### src/rtl/dsa_ds_pkg.sv
// Shared types for the downscale job sequencer: job descriptor, FSM states,
// error codes and the descriptor validation rule.
package dsa_ds_pkg;

    typedef struct packed {
        logic [15:0] in_w;
        logic [15:0] in_h;
        logic [15:0] out_w;
        logic [15:0] out_h;
        logic [15:0] inv_scale_q;
    } job_t;

    typedef enum logic [2:0] {
        S_IDLE  = 3'd0,
        S_CHECK = 3'd1,
        S_START = 3'd2,
        S_RUN   = 3'd3,
        S_DONE  = 3'd4
    } seq_state_e;

    localparam logic [1:0] ERR_NONE     = 2'd0;
    localparam logic [1:0] ERR_ZERO_DIM = 2'd1;
    localparam logic [1:0] ERR_TOO_BIG  = 2'd2;
    localparam logic [1:0] ERR_UPSCALE  = 2'd3;

    // 1.0 in Q8.8; anything smaller would be an upscale.
    localparam logic [15:0] INV_ONE = 16'h0100;

    // Validation in priority order: zero dimension, oversize source, upscale.
    function automatic logic [1:0] check_job(input job_t j,
                                             input logic [15:0] w_max,
                                             input logic [15:0] h_max);
        logic [1:0] code;
        code = ERR_NONE;
        if (j.in_w == 16'd0 || j.in_h == 16'd0 || j.out_w == 16'd0 || j.out_h == 16'd0)
            code = ERR_ZERO_DIM;
        else if (j.in_w > w_max || j.in_h > h_max)
            code = ERR_TOO_BIG;
        else if (j.out_w > j.in_w || j.out_h > j.in_h || j.inv_scale_q < INV_ONE)
            code = ERR_UPSCALE;
        return code;
    endfunction

endpackage

### src/rtl/ds_job_fifo.sv
// Synchronous FIFO of job descriptors with a flush that empties it in one cycle.
module ds_job_fifo
    import dsa_ds_pkg::*;
#(
    parameter int DEPTH = 4
) (
    input  logic                     clk,
    input  logic                     rst_n,
    input  logic                     push,
    input  job_t                     din,
    input  logic                     pop,
    output job_t                     dout,
    input  logic                     flush,
    output logic                     full,
    output logic                     empty,
    output logic [$clog2(DEPTH):0]   count
);

    localparam int AW = $clog2(DEPTH);
    localparam int CW = AW + 1;
    localparam logic [CW-1:0] FULL_CNT = CW'(DEPTH);

    job_t           mem [DEPTH];
    logic [AW-1:0]  wr_ptr;
    logic [AW-1:0]  rd_ptr;
    logic           do_push;
    logic           do_pop;

    // Flush dominates: nothing enters or leaves in a flush cycle.
    assign do_push = push && !full && !flush;
    assign do_pop  = pop && !empty && !flush;
    assign full    = (count == FULL_CNT);
    assign empty   = (count == '0);
    assign dout    = mem[rd_ptr];

    // Descriptor storage; pointers wrap naturally since DEPTH is a power of 2.
    always_ff @(posedge clk) begin
        if (do_push) mem[wr_ptr] <= din;
    end

    // Pointer and occupancy tracking; simultaneous push and pop leave count unchanged.
    always_ff @(posedge clk or negedge rst_n) begin
        if (!rst_n) begin
            wr_ptr <= '0;
            rd_ptr <= '0;
            count  <= '0;
        end else if (flush) begin
            wr_ptr <= '0;
            rd_ptr <= '0;
            count  <= '0;
        end else begin
            if (do_push) wr_ptr <= wr_ptr + 1'b1;
            if (do_pop)  rd_ptr <= rd_ptr + 1'b1;
            case ({do_push, do_pop})
                2'b10:   count <= count + 1'b1;
                2'b01:   count <= count - 1'b1;
                default: count <= count;
            endcase
        end
    end

endmodule

### src/rtl/downscale_job_sequencer.sv
// Job sequencer in front of the bilinear downscale core: queues descriptors,
// validates each one, runs the core, and reports cycles, pixels and an irq.
//
// Host handshake: a descriptor is accepted on a rising clk edge where
// job_valid && job_ready; the host holds the descriptor stable while
// job_valid is high and job_ready is low. job_ready never depends on job_valid.
module downscale_job_sequencer
    import dsa_ds_pkg::*;
#(
    parameter int DEPTH = 4,
    parameter int W_MAX = 64,
    parameter int H_MAX = 64
) (
    input  logic                     clk,
    input  logic                     rst_n,
    input  logic                     job_valid,
    output logic                     job_ready,
    input  logic [15:0]              job_in_w,
    input  logic [15:0]              job_in_h,
    input  logic [15:0]              job_out_w,
    input  logic [15:0]              job_out_h,
    input  logic [15:0]              job_inv_scale_q,
    input  logic                     flush,
    output logic                     core_start,
    output logic [15:0]              core_in_w,
    output logic [15:0]              core_in_h,
    output logic [15:0]              core_out_w,
    output logic [15:0]              core_out_h,
    output logic [15:0]              core_inv_scale_q,
    input  logic                     core_busy,
    input  logic                     core_done,
    input  logic                     core_wr_valid,
    output logic                     job_done,
    output logic                     job_err,
    output logic [1:0]               err_code,
    output logic [31:0]              job_cycles,
    output logic [31:0]              job_pixels,
    output logic [$clog2(DEPTH):0]   q_count,
    output logic                     idle,
    output logic                     irq,
    input  logic                     irq_clr,
    output logic [2:0]               dbg_state
);

    localparam logic [15:0] W_MAX_L = 16'(W_MAX);
    localparam logic [15:0] H_MAX_L = 16'(H_MAX);

    seq_state_e  state;
    job_t        cfg;
    job_t        head;
    job_t        in_job;
    logic        fifo_full;
    logic        fifo_empty;
    logic        fifo_push;
    logic        fifo_pop;
    logic [1:0]  chk_code;
    logic [31:0] cyc_cnt;
    logic [31:0] pix_cnt;
    logic        counting;

    // Pack the host descriptor fields into a queue entry.
    always_comb begin
        in_job             = '0;
        in_job.in_w        = job_in_w;
        in_job.in_h        = job_in_h;
        in_job.out_w       = job_out_w;
        in_job.out_h       = job_out_h;
        in_job.inv_scale_q = job_inv_scale_q;
    end

    assign job_ready = !fifo_full && !flush;
    assign fifo_push = job_valid && job_ready;
    assign fifo_pop  = (state == S_IDLE) && !fifo_empty && !flush;
    assign chk_code  = check_job(cfg, W_MAX_L, H_MAX_L);
    assign counting  = (state == S_START) || (state == S_RUN);
    assign idle      = (state == S_IDLE) && (q_count == '0);
    assign dbg_state = state;

    assign core_in_w        = cfg.in_w;
    assign core_in_h        = cfg.in_h;
    assign core_out_w       = cfg.out_w;
    assign core_out_h       = cfg.out_h;
    assign core_inv_scale_q = cfg.inv_scale_q;

    ds_job_fifo #(.DEPTH(DEPTH)) u_fifo (
        .clk   (clk),
        .rst_n (rst_n),
        .push  (fifo_push),
        .din   (in_job),
        .pop   (fifo_pop),
        .dout  (head),
        .flush (flush),
        .full  (fifo_full),
        .empty (fifo_empty),
        .count (q_count)
    );

    // Sequencer FSM: pop, validate, start the core, wait for completion, report.
    always_ff @(posedge clk or negedge rst_n) begin
        if (!rst_n) begin
            state      <= S_IDLE;
            cfg        <= '0;
            core_start <= 1'b0;
            job_done   <= 1'b0;
            job_err    <= 1'b0;
            err_code   <= ERR_NONE;
            job_cycles <= '0;
            job_pixels <= '0;
        end else begin
            job_done <= 1'b0;
            job_err  <= 1'b0;
            case (state)
                S_IDLE: begin
                    if (fifo_pop) begin
                        cfg   <= head;
                        state <= S_CHECK;
                    end
                end
                S_CHECK: begin
                    if (chk_code != ERR_NONE) begin
                        job_err  <= 1'b1;
                        err_code <= chk_code;
                        state    <= S_IDLE;
                    end else begin
                        core_start <= 1'b1;
                        state      <= S_START;
                    end
                end
                S_START: begin
                    // core_done may still be high from the previous job; only busy matters here.
                    if (core_busy) begin
                        core_start <= 1'b0;
                        state      <= S_RUN;
                    end
                end
                S_RUN: begin
                    // No timeout: a stepped core may stall here indefinitely.
                    if (core_done && !core_busy) state <= S_DONE;
                end
                S_DONE: begin
                    job_cycles <= cyc_cnt;
                    job_pixels <= pix_cnt;
                    job_done   <= 1'b1;
                    state      <= S_IDLE;
                end
                default: state <= S_IDLE;
            endcase
        end
    end

    // Per-job cycle and pixel counters, cleared while validating, saturating at all-ones.
    always_ff @(posedge clk or negedge rst_n) begin
        if (!rst_n) begin
            cyc_cnt <= '0;
            pix_cnt <= '0;
        end else if (state == S_CHECK) begin
            cyc_cnt <= '0;
            pix_cnt <= '0;
        end else if (counting) begin
            if (cyc_cnt != '1) cyc_cnt <= cyc_cnt + 32'd1;
            if (core_wr_valid && pix_cnt != '1) pix_cnt <= pix_cnt + 32'd1;
        end
    end

    // Sticky interrupt: a done/err pulse sets it and wins over a same-cycle clear.
    always_ff @(posedge clk or negedge rst_n) begin
        if (!rst_n) irq <= 1'b0;
        else        irq <= job_done | job_err | (irq & ~irq_clr);
    end

endmodule

### config.mk
export PLATFORM = ihp-sg13g2
export DESIGN_NAME = downscale_job_sequencer
export DESIGN_NICKNAME = d
export VERILOG_FILES = /design/src/rtl/dsa_ds_pkg.sv /design/src/rtl/ds_job_fifo.sv /design/src/rtl/downscale_job_sequencer.sv
export SDC_FILE = /design/constraint.sdc
export NUM_CORES = 1
export LEC_CHECK = 0
export ABC_AREA = 1
export CORE_MARGIN = 20
export CORE_UTILIZATION = 40
export CTS_CLUSTER_DIAMETER = 150
export DETAILED_ROUTE_END_ITERATION = 12
export DONT_BUFFER_PORTS = 1
export SLEW_MARGIN = 20
export SYNTH_ARGS = -nofsm -noshare
export SYNTH_HDL_FRONTEND = slang
export SYNTH_SLANG_ARGS = --single-unit
### constraint.sdc
create_clock -name clk -period 3.7 [get_ports clk]
set_input_delay 0.185 -clock clk [delete_from_list [all_inputs] [get_ports clk]]
set_output_delay 0.185 -clock clk [all_outputs]
set_load 0.01 [all_outputs]
### ihp-sg13g2_excerpts/config.mk
# Excerpt of ihp-sg13g2/config.mk
# The design's config.mk overrides what is set with ?=.
export DONT_USE_CELLS += \
sg13g2_lgcp_1 \
sg13g2_sighold \
sg13g2_slgcp_1 \
sg13g2_dfrbp_2
export CORE_MARGIN ?= 17.5
export PLACE_DENSITY ?= 0.65
export MIN_ROUTING_LAYER    ?= Metal2
export MAX_ROUTING_LAYER    ?= Metal5
### ihp-sg13g2_excerpts/tech.lef
# Excerpt of ihp-sg13g2/lef/sg13g2_tech.lef
LAYER Metal1
  TYPE ROUTING ;
  DIRECTION HORIZONTAL ;
  PITCH 0.42 ;
  WIDTH 0.16 ;
END Metal1
LAYER Metal2
  TYPE ROUTING ;
  DIRECTION VERTICAL ;
  PITCH 0.48 ;
  WIDTH 0.20 ;
END Metal2
LAYER Metal3
  TYPE ROUTING ;
  DIRECTION HORIZONTAL ;
  PITCH 0.42 ;
  WIDTH 0.20 ;
END Metal3
LAYER Metal4
  TYPE ROUTING ;
  DIRECTION VERTICAL ;
  PITCH 0.48 ;
  WIDTH 0.20 ;
END Metal4
LAYER Metal5
  TYPE ROUTING ;
  DIRECTION HORIZONTAL ;
  PITCH 0.42 ;
  WIDTH 0.20 ;
END Metal5
# Excerpt of ihp-sg13g2/lef/sg13g2_stdcell.lef
SITE CoreSite
  CLASS CORE ;
  SIZE 0.48 BY 3.78 ;
END CoreSite
### ihp-sg13g2_excerpts/setRC.tcl
# Excerpt of ihp-sg13g2/setRC.tcl
# kohm/um and pF/um, for estimates until the routed wires are extracted.
set_layer_rc -layer Metal2 -resistance 2.53519E-03 -capacitance 1.69121E-04
set_layer_rc -layer Metal3 -resistance 1.54329E-03 -capacitance 1.82832E-04
set_layer_rc -layer Metal4 -resistance 6.31424E-04 -capacitance 1.66454E-04
set_layer_rc -layer Metal5 -resistance 6.84051E-04 -capacitance 8.57431E-05
set_wire_rc -signal -resistance 2.07259E-03 -capacitance 1.73072E-04
set_wire_rc -clock -resistance 2.48603E-03 -capacitance 1.44812E-04
### ihp-sg13g2_excerpts/cells.lib
/* Parts of the Liberty data used for synthesis and timing (excerpt, values as in the source). It
   holds, for a selection of cell families, the type with the most total area after synthesis of the
   first run. Some cells of the worst setup path after synthesis of the first run are included. Some
   of that path's arcs have their delay table, with only the index points near the path's slews and
   loads. Where several tables fit an arc's edges, the slowest sets its delay; tables that set no
   delay on this path are left out. Further tables are examples, with their first few index points
   only. Everything else is left out. */
/* ihp-sg13g2/lib/sg13g2_stdcell_typ_1p20V_25C.lib */
library (sg13g2_stdcell_typ_1p20V_25C) {
  delay_model : table_lookup;
  capacitive_load_unit (1,pf);
  leakage_power_unit : "1pW";
  time_unit : "1ns";
  voltage_unit : "1V";
  input_threshold_pct_fall : 50;
  input_threshold_pct_rise : 50;
  nom_temperature : 25;
  nom_voltage : 1.2;
  output_threshold_pct_fall : 50;
  output_threshold_pct_rise : 50;
  slew_lower_threshold_pct_fall : 20;
  slew_lower_threshold_pct_rise : 20;
  slew_upper_threshold_pct_fall : 80;
  slew_upper_threshold_pct_rise : 80;
  operating_conditions (sg13g2_stdcell_typ_1p20V_25C) {
    process : 1;
    temperature : 25;
    voltage : 1.2;
  }
  power_lut_template (POWER_7x7ds1) {
    variable_1 : input_transition_time;
    variable_2 : total_output_net_capacitance;
  }
  lu_table_template (TIMING_DELAY_7x7ds1) {
    variable_1 : input_net_transition;
    variable_2 : total_output_net_capacitance;
  }
  power_lut_template (passive_POWER_7x1ds1) {
    variable_1 : input_transition_time;
  }
  cell (sg13g2_buf_4) {
    area : 14.5152;
    pin (X) {
      direction : "output";
      function : "A";
      timing () {
        related_pin : "A";
        timing_sense : positive_unate;
        timing_type : combinational;
        cell_fall (TIMING_DELAY_7x7ds1) {
          index_1 ("0.0186, 0.0966, 0.174, 0.3294");
          index_2 ("0.001, 0.0936, 0.156");
          values ( \
            "0.0624446, 0.126646, 0.162059", \
            "0.0998451, 0.165055, 0.200625", \
            "0.124525, 0.191821, 0.227359", \
            "0.159644, 0.231784, 0.267445" \
          );
        }
      }
    }
    pin (A) {
      direction : "input";
      capacitance : 0.00370215;
    }
  }
  cell (sg13g2_dfrbpq_1) {
    area : 48.9888;
    cell_leakage_power : 510.516;
    pin (Q) {
      direction : "output";
      function : "IQ";
    }
    pin (CLK) {
      direction : "input";
      capacitance : 0.00276968;
      internal_power () {
        rise_power (passive_POWER_7x1ds1) {
          index_1 ("0.0186, 0.0966");
          values ( \
            "0.0110468, 0.0106605" \
          );
        }
      }
    }
    pin (D) {
      direction : "input";
      capacitance : 0.00141962;
    }
    pin (RESET_B) {
      direction : "input";
      capacitance : 0.00508666;
    }
    ff (IQ,IQN) {
      clear : "RESET_B'";
      clocked_on : "CLK";
      next_state : "D";
    }
  }
  cell (sg13g2_nand2_1) {
    area : 7.2576;
    cell_leakage_power : 81.2456;
    pin (Y) {
      direction : "output";
      function : "!(A*B)";
    }
    pin (A) {
      direction : "input";
      capacitance : 0.00288593;
    }
    pin (B) {
      direction : "input";
      capacitance : 0.00297812;
    }
  }
  cell (sg13g2_nand2_2) {
    area : 10.8864;
    pin (Y) {
      direction : "output";
      function : "!(A*B)";
      timing () {
        related_pin : "A";
        timing_sense : negative_unate;
        timing_type : combinational;
        cell_rise (TIMING_DELAY_7x7ds1) {
          index_1 ("0.0966, 0.174, 0.3294");
          index_2 ("0.001, 0.0468");
          values ( \
            "0.0389719, 0.129352", \
            "0.0479238, 0.162963", \
            "0.0586559, 0.215349" \
          );
        }
      }
    }
    pin (A) {
      direction : "input";
      capacitance : 0.00559162;
    }
    pin (B) {
      direction : "input";
      capacitance : 0.00571313;
    }
  }
  cell (sg13g2_nor3_1) {
    area : 9.072;
    pin (Y) {
      direction : "output";
      function : "!(A+B+C)";
      timing () {
        related_pin : "C";
        timing_sense : negative_unate;
        timing_type : combinational;
        cell_rise (TIMING_DELAY_7x7ds1) {
          index_1 ("0.0186, 0.0966");
          index_2 ("0.001, 0.0234, 0.039");
          values ( \
            "0.05497, 0.255903, 0.392517", \
            "0.079928, 0.28532, 0.42247" \
          );
        }
      }
    }
    pin (A) {
      direction : "input";
      capacitance : 0.00301098;
    }
    pin (B) {
      direction : "input";
      capacitance : 0.00302226;
    }
    pin (C) {
      direction : "input";
      capacitance : 0.00289876;
    }
  }
  cell (sg13g2_o21ai_1) {
    area : 9.072;
    cell_leakage_power : 126.64;
    pin (Y) {
      direction : "output";
      function : "!((A1+A2)*B1)";
      timing () {
        related_pin : "B1";
        timing_sense : negative_unate;
        timing_type : combinational;
        when : "(!A1 * A2)";
        cell_rise (TIMING_DELAY_7x7ds1) {
          index_1 ("0.0186, 0.0966, 0.174");
          index_2 ("0.001, 0.0234");
          values ( \
            "0.0262113, 0.103863", \
            "0.049992, 0.147256", \
            "0.0625123, 0.18345" \
          );
        }
      }
      internal_power () {
        related_pin : "B1";
        rise_power (POWER_7x7ds1) {
          index_1 ("0.0186, 0.0966");
          index_2 ("0.001, 0.0234");
          values ( \
            "0.00172614, 0.00224959", \
            "0.00156982, 0.00200902" \
          );
        }
      }
    }
    pin (A1) {
      direction : "input";
      capacitance : 0.00337155;
    }
    pin (A2) {
      direction : "input";
      capacitance : 0.0033406;
    }
    pin (B1) {
      direction : "input";
      capacitance : 0.00320963;
    }
  }
}
# [Use of the excerpt's cells after synthesis of the first run]
[synth_cell_usage] cell="dfrbpq_1" count=544 total_area_um2=26649.9
[synth_cell_usage] cell="o21ai_1" count=714 total_area_um2=6477.4
[synth_cell_usage] cell="nand2_1" count=568 total_area_um2=4122.3
[synth_cell_usage] cell="nor3_1" count=47 total_area_um2=426.4
[synth_cell_usage] cell="nand2_2" count=36 total_area_um2=391.9
[synth_cell_usage] cell="buf_4" count=6 total_area_um2=87.1
[synth_cell_usage] cell="types not in the excerpt (23)" count=976 total_area_um2=7951.9
[synth_cell_usage] cell="total" count=2891 total_area_um2=46106.9

# [Cell delays on the worst setup path before layout of the first run]
# OpenSTA, ideal clock, no wires.
[synth_launch] path_kind="flip-flop to flip-flop" launch_clock_arrival_ns=0.0000
[synth_path_arcs] cell="dfrbpq_1" arc="CLK -> Q" edge_in_out="rise -> rise" input_transition_ns=0.0000 load_pF=0.0122 arc_delay_ns=0.1800 out_arrival_ns=0.1800
[synth_path_arcs] cell="nand3_1" arc="B -> Y" edge_in_out="rise -> fall" input_transition_ns=0.0602 load_pF=0.0088 arc_delay_ns=0.1155 out_arrival_ns=0.2955
[synth_path_arcs] cell="nor2_1" arc="B -> Y" edge_in_out="fall -> rise" input_transition_ns=0.1005 load_pF=0.0058 arc_delay_ns=0.0905 out_arrival_ns=0.3860
[synth_path_arcs] cell="nand2_1" arc="A -> Y" edge_in_out="rise -> fall" input_transition_ns=0.0805 load_pF=0.0114 arc_delay_ns=0.0988 out_arrival_ns=0.4848
[synth_path_arcs] cell="nor2_2" arc="B -> Y" edge_in_out="fall -> rise" input_transition_ns=0.0841 load_pF=0.0086 arc_delay_ns=0.0753 out_arrival_ns=0.5600
[synth_path_arcs] cell="nand2_2" arc="A -> Y" edge_in_out="rise -> fall" input_transition_ns=0.0641 load_pF=0.0142 arc_delay_ns=0.0724 out_arrival_ns=0.6325
[synth_path_arcs] cell="nor3_2" arc="C -> Y" edge_in_out="fall -> rise" input_transition_ns=0.0609 load_pF=0.0058 arc_delay_ns=0.0812 out_arrival_ns=0.7136
[synth_path_arcs] cell="nand2_1" arc="A -> Y" edge_in_out="rise -> fall" input_transition_ns=0.0792 load_pF=0.0088 arc_delay_ns=0.0856 out_arrival_ns=0.7992
[synth_path_arcs] cell="nor2_1" arc="B -> Y" edge_in_out="fall -> rise" input_transition_ns=0.0706 load_pF=0.0086 arc_delay_ns=0.0985 out_arrival_ns=0.8976
[synth_path_arcs] cell="nand2_2" arc="A -> Y" edge_in_out="rise -> fall" input_transition_ns=0.0963 load_pF=0.0116 arc_delay_ns=0.0766 out_arrival_ns=0.9743
[synth_path_arcs] cell="nor3_1" arc="C -> Y" edge_in_out="fall -> rise" input_transition_ns=0.0592 load_pF=0.0058 arc_delay_ns=0.1117 out_arrival_ns=1.0860
[synth_path_arcs] cell="nand4_1" arc="A -> Y" edge_in_out="rise -> fall" input_transition_ns=0.1166 load_pF=0.0084 arc_delay_ns=0.1510 out_arrival_ns=1.2370
[synth_path_arcs] cell="buf_8" arc="A -> X" edge_in_out="fall -> fall" input_transition_ns=0.1392 load_pF=0.0116 arc_delay_ns=0.1177 out_arrival_ns=1.3547
[synth_path_arcs] cell="nor3_1" arc="C -> Y" edge_in_out="fall -> rise" input_transition_ns=0.0248 load_pF=0.0117 arc_delay_ns=0.1528 out_arrival_ns=1.5075
[synth_path_arcs] cell="nand4_1" arc="A -> Y" edge_in_out="rise -> fall" input_transition_ns=0.1824 load_pF=0.0036 arc_delay_ns=0.1262 out_arrival_ns=1.6337
[synth_path_arcs] cell="buf_4" arc="A -> X" edge_in_out="fall -> fall" input_transition_ns=0.1020 load_pF=0.0142 arc_delay_ns=0.1109 out_arrival_ns=1.7446
[synth_path_arcs] cell="nor3_2" arc="C -> Y" edge_in_out="fall -> rise" input_transition_ns=0.0288 load_pF=0.0088 arc_delay_ns=0.0845 out_arrival_ns=1.8292
[synth_path_arcs] cell="nand2_1" arc="A -> Y" edge_in_out="rise -> fall" input_transition_ns=0.0928 load_pF=0.0116 arc_delay_ns=0.1048 out_arrival_ns=1.9339
[synth_path_arcs] cell="nor3_1" arc="C -> Y" edge_in_out="fall -> rise" input_transition_ns=0.0869 load_pF=0.0058 arc_delay_ns=0.1210 out_arrival_ns=2.0549
[synth_path_arcs] cell="nand3_1" arc="A -> Y" edge_in_out="rise -> fall" input_transition_ns=0.1203 load_pF=0.0083 arc_delay_ns=0.1245 out_arrival_ns=2.1794
[synth_path_arcs] cell="nand2_2" arc="A -> Y" edge_in_out="fall -> rise" input_transition_ns=0.1062 load_pF=0.0087 arc_delay_ns=0.0558 out_arrival_ns=2.2353
[synth_path_arcs] cell="buf_8" arc="A -> X" edge_in_out="rise -> rise" input_transition_ns=0.0443 load_pF=0.0582 arc_delay_ns=0.0908 out_arrival_ns=2.3261
[synth_path_arcs] cell="buf_8" arc="A -> X" edge_in_out="rise -> rise" input_transition_ns=0.0430 load_pF=0.0325 arc_delay_ns=0.0801 out_arrival_ns=2.4062
[synth_path_arcs] cell="nand2_1" arc="A -> Y" edge_in_out="rise -> fall" input_transition_ns=0.0306 load_pF=0.0031 arc_delay_ns=0.0428 out_arrival_ns=2.4490
[synth_path_arcs] cell="o21ai_1" arc="B1 -> Y" edge_in_out="fall -> rise" input_transition_ns=0.0327 load_pF=0.0014 arc_delay_ns=0.0320 out_arrival_ns=2.4810
[synth_path_end] arrival_ns=2.4810 t_required_ns=3.5723 setup_slack_ns=1.0914

==> qor.csv, run 1 <==
metric,value,unit
Pre-Repair DR Iteration Count,5,
CP Launch Type,flip-flop,
failing checks,"hold timing, fanout limit",
nets@finish,3523,
Worst R2R Path Depth,22,
crit path launch,cyc_cnt[0],
total CTS buffers,86,
Netlist cell types,29,
status,"finished, violations left",
placed cell areas,0.04852,mm2
final period utilization,0.8983,
initial antenna violation count,1,
# diodes,0,
Worst Setup End Kind,flip-flop,
ratio of cells with drive above 1 in the final layout,0.04527,
final setup fails,0,
sequential fraction of the synthesis area,0.5780,
register area,0.02665,mm2
Worst Hold Slack,-24.27,ps
Std-Cell Rows,89,
synth top area cells,"dfrbpq_1 (58%), o21ai_1 (14%), nand2_1 (8.9%), inv_1 (3.7%), buf_1 (2.7%)",
main combinational cell family by area after synthesis,compound AO/OA/AOI/OAI gates,
final clock skew,6.239,ps
Post-Syn Area,0.04611,mm2
die height,379.5,um
Simple-Gate Fraction of Synth Area,0.1625,
Clock power frac,0.267,
reg2reg end,cyc_cnt[10],
final wirelength,94360,um
critical path class,flip-flop to flip-flop,
clock tree root buffer cell,buf_16,
P_leak,4.053,uW
PD cells,392.1,mW/mm2
sequential power share,0.552,
NetSw,5359,uW
Post-Synthesis Cells,2891,
"Slew Viols, Final",0,
Final Instance Area,0.05409,mm2
drt drc,0,
Synth area leader,dfrbpq_1,
Worst VDD drop,7.878,mV
final worst path period need,3324,ps
switching part of the total power,0.2527,
multi-input combinational cell area,0.01589,mm2
part of the power in combinational logic,0.181,
largest net degree at the start of global routing,225,
final core occ,0.4744,
drt wl/cell,27.38,um
Compound-Gate Fraction of Synth Area,0.1660,
Crit path required time,3900,ps
dpl hpwl,71900,um
total track usage,0.08435,
unrepaired setup endpoints after global routing,no,
XOR/XNOR Fraction of Synth Area,0.0003148,
clk sinks,544,
r2r setup slk,380,ps
FMAX,0.3009,GHz
initial drt markers,982,
mux share of post-synthesis cell area,0.01574,
Initial Util,0.4044,
H-Tree Depth,4,
worst min path class,primary input to asynchronous set/reset pin,
Setup TNS Final,0,ps
vias in the first global route,20270,
r2r startpoint,cyc_cnt[0],
first-pass GRT wire length,142500,um
PortBufs,0,
Ys Warns,1,
Int Power,15850,uW
"FF+latch count, synth",544,
GPL Wtd Cong,0.5630,
routed vias,19950,
Layout area overhead,17.31,%
Worst-Skew Late Latency,330,ps
top-area cell type share of the netlist area,0.5780,
# Taps,0,
Max Cap Viol,0,
Clock transition at path regs,20,ps
final hold violation count,49,
worst-margin pin slew,743.1,ps
gr ovfl total,0,
CTS tree,done,
Via density,5.790,
Avg Synthesized Cell Area,15.95,um2
die area,0.1440,mm2
core area,0.1140,mm2
# IOs,246,
max-fanout violation count,2,
die width,379.5,um
"critical path fanouts, max",8,
Max Buffers Root-to-Sink,3,
remaining antenna violation count after routing,0,
Fillers,6607,
Max transition margin,0.7036,
worst endpoint data arrival time,3520,ps
## cells by family after synthesis
family | count (synthesis)
AOI/OAI and AO/OA | 839
xor gates and xnor gates | 1
buffers and inverters | 515
other | 1
and+or+nand+nor | 951
muxes | 40
DFF | 544
## layer usage
layer	share of wire	global-route usage	wire, um
Metal2	0.49	0.1865	45830
Metal3	0.50	0.1529	46800
Metal4	0.017	0.0006146	1627
Metal5	0.0011	0	108
## stage by stage
stage | cells | worst slack (ps) | power [uW]
floorplan | 3210 | 1091 | 14340
global placement | 3277 | 526.8 | 15430
detailed placement | 3277 | 386.6 | 15520
CTS | 3442 | 280.0 | 21260
global route | 3446 | 29.51 | 22170
finish | 3446 | 376.3 | 21210
## repair_timing
item	4_1_cts	5_1_grt
hold endpoints to repair	206	11
hold buffers	66	3
resized for setup	0	1
endpoints found under the setup margin	0	15
setup buffers	0	1
## final cells by class
type | instances | share of cell area
clock inverters | 2 | 0.0004025
inverters | 319 | 0.03237
multi-input cells | 1831 | 0.2938
flip-flops and latches | 544 | 0.4927
clock buffers | 97 | 0.08135
tie cells | 320 | 0.04294
repair buffers | 333 | 0.05642
## power groups by stage
stage / sequential (uW) / clock (uW) / combinational (uW)
floorplan: 11300 / 0 / 3010
global placement: 11800 / 0 / 3680
detailed placement: 11800 / 0 / 3750
CTS: 11700 / 5720 / 3820
global route: 11900 / 5950 / 4350
finish: 11700 / 5660 / 3830
## layout by cell type (no fill, tap or decap), types with 3 or more instances in the layout
| cell | n |
|---|---|
| tiehi | 320 |
| nand4_1 | 20 |
| nand3_1 | 70 |
| nand2_2 | 36 |
| nor4_1 | 19 |
| nor2_1 | 168 |
| inv_1 | 313 |
| o21ai_1 | 714 |
| inv_4 | 3 |
| a22oi_1 | 16 |
| nor2b_1 | 6 |
| nor3_1 | 46 |
| nor3_2 | 9 |
| dfrbpq_1 | 544 |
| buf_1 | 259 |
| inv_2 | 5 |
| buf_2 | 5 |
| dlygate4sd3_1 | 69 |
| a21oi_1 | 106 |
| mux2_1 | 40 |
| buf_16 | 97 |
| nand2b_1 | 6 |
| nand2_1 | 568 |
## sequential cells by signal (all words and copies together), names as in the netlist, 2 cells and up
signal,cells
core_in_w,16
err_code,2
u_fifo.count,3
core_out_h,16
pix_cnt,32
u_fifo.mem,320
core_inv_scale_q,16
core_in_h,16
dbg_state,3
job_cycles,32
core_out_w,16
u_fifo.rd_ptr,2
u_fifo.wr_ptr,2
cyc_cnt,32
job_pixels,32
## cells in the mapped netlist (all sizes together)
cell / count
nand2: 604
nor3: 55
buf: 196
a221oi: 1
and2: 1
nor2: 169
mux2: 40
inv: 319
and3: 1
a21o: 2
nand2b: 6
xor2: 1
a22oi: 16
nand3: 70
nor4: 19
o21ai: 714
dfrbpq: 544
a21oi: 106
nand4: 20
nor2b: 6
tiehi: 1
## worst max path at each step
stage                              to  slack [ps]  depth (start not counted)
after floorplan           cyc_cnt[24]        1090                         24
after global placement    pix_cnt[11]         530                         20
after detailed placement  cyc_cnt[10]         390                         22
after CTS                 cyc_cnt[10]         280                         22
after global routing      cyc_cnt[10]          30                         22
final                     cyc_cnt[10]         380                         22
## worst max-delay path, cell delays in order, from the launching register on
cell,delay (ps)
dfrbpq_1,200
nand3_1,140
nor2_1,110
nand2_1,120
nor2_2,90
nand2_2,90
nor3_2,90
nand2_1,100
nor2_1,160
nand2_2,110
nor3_1,130
nand4_1,240
nor3_2,190
nand4_1,240
nor3_2,150
nand2_1,140
nor3_1,160
nand3_1,140
nand2_2,120
buf_1,140
buf_1,180
nand2_1,80
o21ai_1,40
Power figures use the tool's default switching activity.
==> run 2: changes to the inputs <==
--- a/config.mk
+++ b/config.mk
@@ -8,6 +8,7 @@
 export ABC_AREA = 1
 export CORE_MARGIN = 20
 export CORE_UTILIZATION = 40
+export CTS_BUF_LIST = sg13g2_buf_4 sg13g2_buf_8
 export CTS_CLUSTER_DIAMETER = 150
 export DETAILED_ROUTE_END_ITERATION = 12
 export DONT_BUFFER_PORTS = 1
==> qor.csv, run 2 (synthesis results as in run 1) <==
metric,value,unit,change
failing checks,"hold timing, fanout limit",,unchanged
unrepaired setup endpoints after global routing,no,,unchanged
initial drt markers,1006,,was 982
final setup fails,0,,unchanged
Layout area overhead,13.58,%,was 17.31%
Fillers,6775,,was 6607
Max transition margin,0.7168,,was 0.7036
most frequent cells in the layout,"o21ai_1 (714), nand2_1 (568), dfrbpq_1 (544)",,unchanged
Pre-Repair DR Iteration Count,5,,unchanged
multi-input combinational cell area,0.01589,mm2,unchanged
"critical path fanouts, max",8,,unchanged
critical path cell sequence,"nand2_2, nor3_2, nand4_1, buf_2, nor3_2, nand4_1, nor3_2, nand4_1, nor3_2, nand3_1, nor3_2, nand3_1, nor3_2, nand3_1, nand2_1, nand2_2, nand2_2, buf_1, buf_2, nand2_2, nand2_1",,"was nand3_1, nor2_1, nand2_1, nor2_2, nand2_2, nor3_2, nand2_1, nor2_1, nand2_2, nor3_1, nand4_1, nor3_2, nand4_1, nor3_2, nand2_1, nor3_1, nand3_1, nand2_2, buf_1, buf_1, nand2_1, o21ai_1"
Post-Layout Cell Count,3475,,was 3446
core area,0.1140,mm2,unchanged
status,"finished, violations left",,unchanged
Max Buffers Root-to-Sink,3,,unchanged
Worst VDD drop,6.046,mV,was 7.878 mV
most flop-heavy register,u_fifo.mem,,unchanged
Final Instance Area,0.05237,mm2,was 0.05409 mm2
final hold violation count,82,,was 49
# Taps,0,,unchanged
r2r startpoint,pix_cnt[0],,was cyc_cnt[0]
remaining antenna violation count after routing,0,,unchanged
first-pass GRT wire length,142100,um,was 142500 um
placed cell areas,0.04852,mm2,unchanged
drt wl/cell,27.04,um,was 27.38 um
# IOs,246,,unchanged
Max Cap Viol,0,,unchanged
total track usage,0.08400,,was 0.08435
clock tree root buffer cell,buf_8,,was buf_16
max-fanout violation count,1,,was 2
r2r setup slk,430,ps,was 380 ps
PortBufs,0,,unchanged
die height,379.5,um,unchanged
clk sinks,544,,unchanged
Via density,5.766,,was 5.790
total CTS buffers,86,,unchanged
GPL Wtd Cong,0.5630,,unchanged
drt drc,0,,unchanged
ratio of cells with drive above 1 in the final layout,0.04489,,was 0.04527
final worst path period need,3269,ps,was 3324 ps
Initial Util,0.4044,,unchanged
critical path's largest stage delay,230,ps,was 240 ps
PD cells,363.0,mW/mm2,was 392.1 mW/mm2
nets@finish,3552,,was 3523
final wirelength,93970,um,was 94360 um
gr ovfl total,0,,unchanged
CP Launch Type,flip-flop,,unchanged
Worst-Skew Late Latency,380,ps,was 330 ps
H-Tree Depth,4,,unchanged
routed vias,20040,,was 19950
final clock skew,19.70,ps,was 6.239 ps
FMAX,0.3059,GHz,was 0.3009 GHz
Std-Cell Rows,89,,unchanged
die area,0.1440,mm2,unchanged
Worst R2R Path Depth,21,,was 22
Worst Hold Slack,-46.58,ps,was -24.27 ps
reg2reg end,pix_cnt[8],,was cyc_cnt[10]
worst endpoint data arrival time,3520,ps,about the same
"commonest non-fill, non-tap cell in the layout",o21ai_1,,unchanged
P_leak,4.097,uW,was 4.053 uW
die width,379.5,um,unchanged
register area,0.02665,mm2,unchanged
Setup TNS Final,0,ps,unchanged
initial antenna violation count,1,,unchanged
# diodes,0,,unchanged
CTS tree,done,,unchanged
max reg flops,320,,unchanged
Critical-path top delay cell,dfrbpq_1,,was nand4_1
final period utilization,0.8834,,was 0.8983
worst-margin pin slew,710.1,ps,was 743.1 ps
dpl hpwl,71900,um,unchanged
most frequent CP cell,nor3_2,,was nand2_1
Post-Place Cells,3277,,unchanged
pre-CTS setup slack,386.6,ps,unchanged
worst min path class,primary input to asynchronous set/reset pin,,unchanged
vias in the first global route,20380,,was 20270
Clock transition at path regs,30,ps,was 20 ps
post-route setup slack,431.2,ps,was 376.3 ps
Worst Setup End Kind,flip-flop,,unchanged
critical path class,flip-flop to flip-flop,,unchanged
"Slew Viols, Final",0,,unchanged
Crit path required time,3950,ps,was 3900 ps
largest net degree at the start of global routing,170,,was 225
run 2: changes by cell type in the layout (fill, tap and decap cells not counted):
cell / change
buf_1: +9
buf_16: -97
buf_8: +97
dlygate4sd3_1: +20
run 2: power by group:
group	internal [uW]	switching [uW]
combinational	1400	2450
clock	1930	1540
sequential	10600	1060
run 2: layout make-up:
cell class,instances,area share
repair buffers,362,0.06576
flip-flops and latches,544,0.5089
clock inverters,2,0.0004158
inverters,319,0.03343
tie cells,320,0.04435
multi-input cells,1831,0.3035
clock buffers,97,0.04369
run 2: metrics by stage:
stage	utilization	hold slack [ps]	total power (uW)
floorplan	-	261.6	14340
global placement	0.4256	259.6	15430
detailed placement	0.4256	259.9	15520
CTS	0.4585	3.269	19050
global route	0.4594	36.64	19960
finish	0.4594	-46.58	19010
run 2: worst max-delay path by stage:
stage / from / end / slack, ps / cells past startpoint
finish: pix_cnt[0] / pix_cnt[8] / 430 / 21
global route: pix_cnt[0] / pix_cnt[9] / 50 / 21
CTS: cyc_cnt[0] / cyc_cnt[10] / 340 / 22
detailed placement: cyc_cnt[0] / cyc_cnt[10] / 390 / 22
global placement: pix_cnt[0] / pix_cnt[11] / 530 / 20
floorplan: cyc_cnt[0] / cyc_cnt[24] / 1090 / 24
run 2: what timing repair did:
item	in CTS	in global routing
setup buffers	0	1
resized for setup	0	1
hold buffers	88	1
endpoints found under the hold margin	350	1
setup endpoints to repair	0	10
run 2: metal layers:
| layer | wire, um | track usage | vias up |
|---|---|---|---|
| Metal1 | - | - | 10760 |
| Metal2 | 45500 | 0.1855 | 9003 |
| Metal3 | 46890 | 0.1525 | 270 |
| Metal4 | 1526 | 0.0006146 | 8 |
| Metal5 | 48 | 0 | - |
run 2: critical path, delay by kind of cell, from the launching register on:
family,cells,cell delay [ps]
DFF,1,230
buffers and inverters,3,510
and+or+nand+nor,18,2390
==> run 3: changes to the inputs <==
--- a/config.mk
+++ b/config.mk
@@ -7,11 +7,12 @@
 export LEC_CHECK = 0
 export ABC_AREA = 1
 export CORE_MARGIN = 20
-export CORE_UTILIZATION = 40
+export CORE_UTILIZATION = 60
 export CTS_BUF_LIST = sg13g2_buf_4 sg13g2_buf_8
 export CTS_CLUSTER_DIAMETER = 150
 export DETAILED_ROUTE_END_ITERATION = 12
 export DONT_BUFFER_PORTS = 1
+export PLACE_DENSITY_LB_ADDON = 0.2
 export SLEW_MARGIN = 20
 export SYNTH_ARGS = -nofsm -noshare
 export SYNTH_HDL_FRONTEND = slang
==> qor.csv, run 3 (synthesis results as in run 1) <==
metric,value,unit,change
"commonest non-fill, non-tap cell in the layout",o21ai_1,,unchanged
# diodes,0,,unchanged
final core occ,0.6904,,was 0.4594
Max transition margin,0.7209,,was 0.7168
status,"finished, violations left",,unchanged
most flop-heavy register,u_fifo.mem,,unchanged
initial antenna violation count,0,,was 1
Via density,6.087,,was 5.766
Top Usage Layer GRT,Metal2,,unchanged
ratio of cells with drive above 1 in the final layout,0.04499,,was 0.04489
# Taps,0,,unchanged
final hold violation count,56,,was 82
Max Cap Viol,0,,unchanged
initial drt markers,1299,,was 1006
most frequent cells in the layout,"o21ai_1 (714), nand2_1 (568), dfrbpq_1 (544)",,unchanged
routed vias,20970,,was 20040
Crit path required time,3920,ps,was 3950 ps
die height,317.2,um,was 379.5 um
worst min path class,primary input to asynchronous set/reset pin,,unchanged
placed cell areas,0.04846,mm2,was 0.04852 mm2
final setup fails,0,,unchanged
CP top delay family,simple AND/OR/NAND/NOR gates,,unchanged
Pre-Repair DR Iteration Count,5,,unchanged
Worst Setup End Kind,flip-flop,,unchanged
Worst-Skew Late Latency,360,ps,was 380 ps
nets@finish,3523,,was 3552
final clock skew,9.948,ps,was 19.70 ps
GR Layer Usage Metal4,0.004820,,was 0.0006146
Final Instance Area,0.05204,mm2,was 0.05237 mm2
final period utilization,0.8893,,was 0.8834
worst endpoint data arrival time,3510,ps,was 3520 ps
final worst path period need,3291,ps,was 3269 ps
total CTS buffers,85,,was 86
PortBufs,0,,unchanged
WL Metal2,48240,um,was 45500 um
critical path cell sequence,"nand3_1, nor2_1, nand2_1, nor2_2, nand2_2, nor3_2, nand2_1, nor2_1, nand2_2, nor3_1, nand4_1, buf_4, nor3_2, nand4_1, buf_2, nor3_2, nand2_1, nor3_1, nand3_1, nand2_2, buf_1, buf_1, nand2_1, o21ai_1",,"was nand2_2, nor3_2, nand4_1, buf_2, nor3_2, nand4_1, nor3_2, nand4_1, nor3_2, nand3_1, nor3_2, nand3_1, nor3_2, nand3_1, nand2_1, nand2_2, nand2_2, buf_1, buf_2, nand2_2, nand2_1"
Post-Layout Cell Count,3445,,was 3475
Worst VDD drop,30.47,mV,was 6.046 mV
failing checks,"hold timing, fanout limit",,unchanged
total track usage,0.1164,,was 0.08400
PD cells,364.7,mW/mm2,was 363.0 mW/mm2
die width,317.2,um,was 379.5 um
vias in the first global route,20670,,was 20380
Buf/Inv on CP,4,,was 3
post-route setup slack,409.5,ps,was 431.2 ps
critical path class,flip-flop to flip-flop,,unchanged
drt wl/cell,26.75,um,was 27.04 um
max-fanout violation count,1,,unchanged
largest net degree at the start of global routing,225,,was 170
CTS tree,done,,unchanged
CP Launch Type,flip-flop,,unchanged
worst-margin pin slew,699.9,ps,was 710.1 ps
DR WL Metal3,39410,um,was 46890 um
"critical path fanouts, max",8,,unchanged
GPL Wtd Cong,0.5471,,was 0.5630
GR Util Metal3,0.1797,,was 0.1525
critical path's largest stage delay,220,ps,was 230 ps
# IOs,246,,unchanged
max reg flops,320,,unchanged
Layout area overhead,12.87,%,was 13.58%
die area,0.1006,mm2,was 0.1440 mm2
"Slew Viols, Final",0,,unchanged
Post-Place Cells,3268,,was 3277
grt Metal2 use,0.2931,,was 0.1855
clock tree root buffer cell,buf_8,,unchanged
Initial Util,0.6117,,was 0.4044
drt drc,0,,unchanged
pre-CTS setup slack,276.4,ps,was 386.6 ps
clk sinks,544,,unchanged
first-pass GRT wire length,142000,um,was 142100 um
Critical-path top delay cell,dfrbpq_1,,unchanged
most frequent CP cell,nand2_1,,was nor3_2
remaining antenna violation count after routing,0,,unchanged
core area,0.07538,mm2,was 0.1140 mm2
Std-Cell Rows,72,,was 89
Clock transition at path regs,30,ps,about the same
H-Tree Depth,4,,unchanged
Worst Hold Slack,-37.19,ps,was -46.58 ps
final wirelength,92160,um,was 93970 um
P_leak,1.743,uW,was 4.097 uW
FMAX,0.3039,GHz,was 0.3059 GHz
Max Buffers Root-to-Sink,3,,unchanged
dpl hpwl,70450,um,was 71900 um
gr ovfl total,0,,unchanged
Metal4 wire len,4454,um,was 1526 um
run 3: path summary, 6_finish.rpt:
path                                    from           endpoint  slack (ps)  cells past startpoint
max                               cyc_cnt[0]        cyc_cnt[17]         410                     24
min                                    rst_n     job_pixels[15]         -40                      0
max reg2reg                       cyc_cnt[0]        cyc_cnt[17]         410                     24
min reg2reg                u_fifo.mem[2][23]  u_fifo.mem[2][23]         290                      2
max in group asynchronous              rst_n     core_out_w[13]        3530                      0
min in group clk               job_out_h[11]  u_fifo.mem[2][27]          40                      2
run 3: power breakdown:
part           switching (uW)  internal, uW  total, uW
sequential               1090         10600      11700
clock                    1470          1920       3400
combinational            2470          1380       3850
run 3: repair_timing:
action                                 4_1_cts  5_1_grt
setup endpoints to repair                    0       23
endpoints found under the hold margin      234       11
hold buffers                                69        8
resized for setup                            0        1
setup buffers                                0        3
run 3: metal layers:
| layer | part of all wire | up-vias |
|---|---|---|
| Metal2 | 0.52 | 9667 |
| Metal4 | 0.048 | 16 |
| Metal3 | 0.43 | 605 |
| Metal1 | - | 10680 |
| Metal5 | 0.00064 | - |
run 3: area by class of cell:
| class | instances | area (um2) |
|---|---|---|
| Clock buffer | 97 | 2288 |
| Fill cell | 3562 | 23340 |
| Inverter | 319 | 1751 |
| Multi-Input combinational cell | 1831 | 15890 |
| Sequential cell | 544 | 26650 |
| Tie cell | 320 | 2322 |
| Timing Repair Buffer | 334 | 3139 |
run 3: per-stage QoR:
step	power, uW	hold WS [ps]	TNS [ps]
after floorplan	14340	261.6	0
after global placement	15330	248.9	0
after detailed placement	15530	248.3	0
after CTS	18960	2.456	0
after global routing	19850	1.118	-27.94
final	18980	-37.19	0
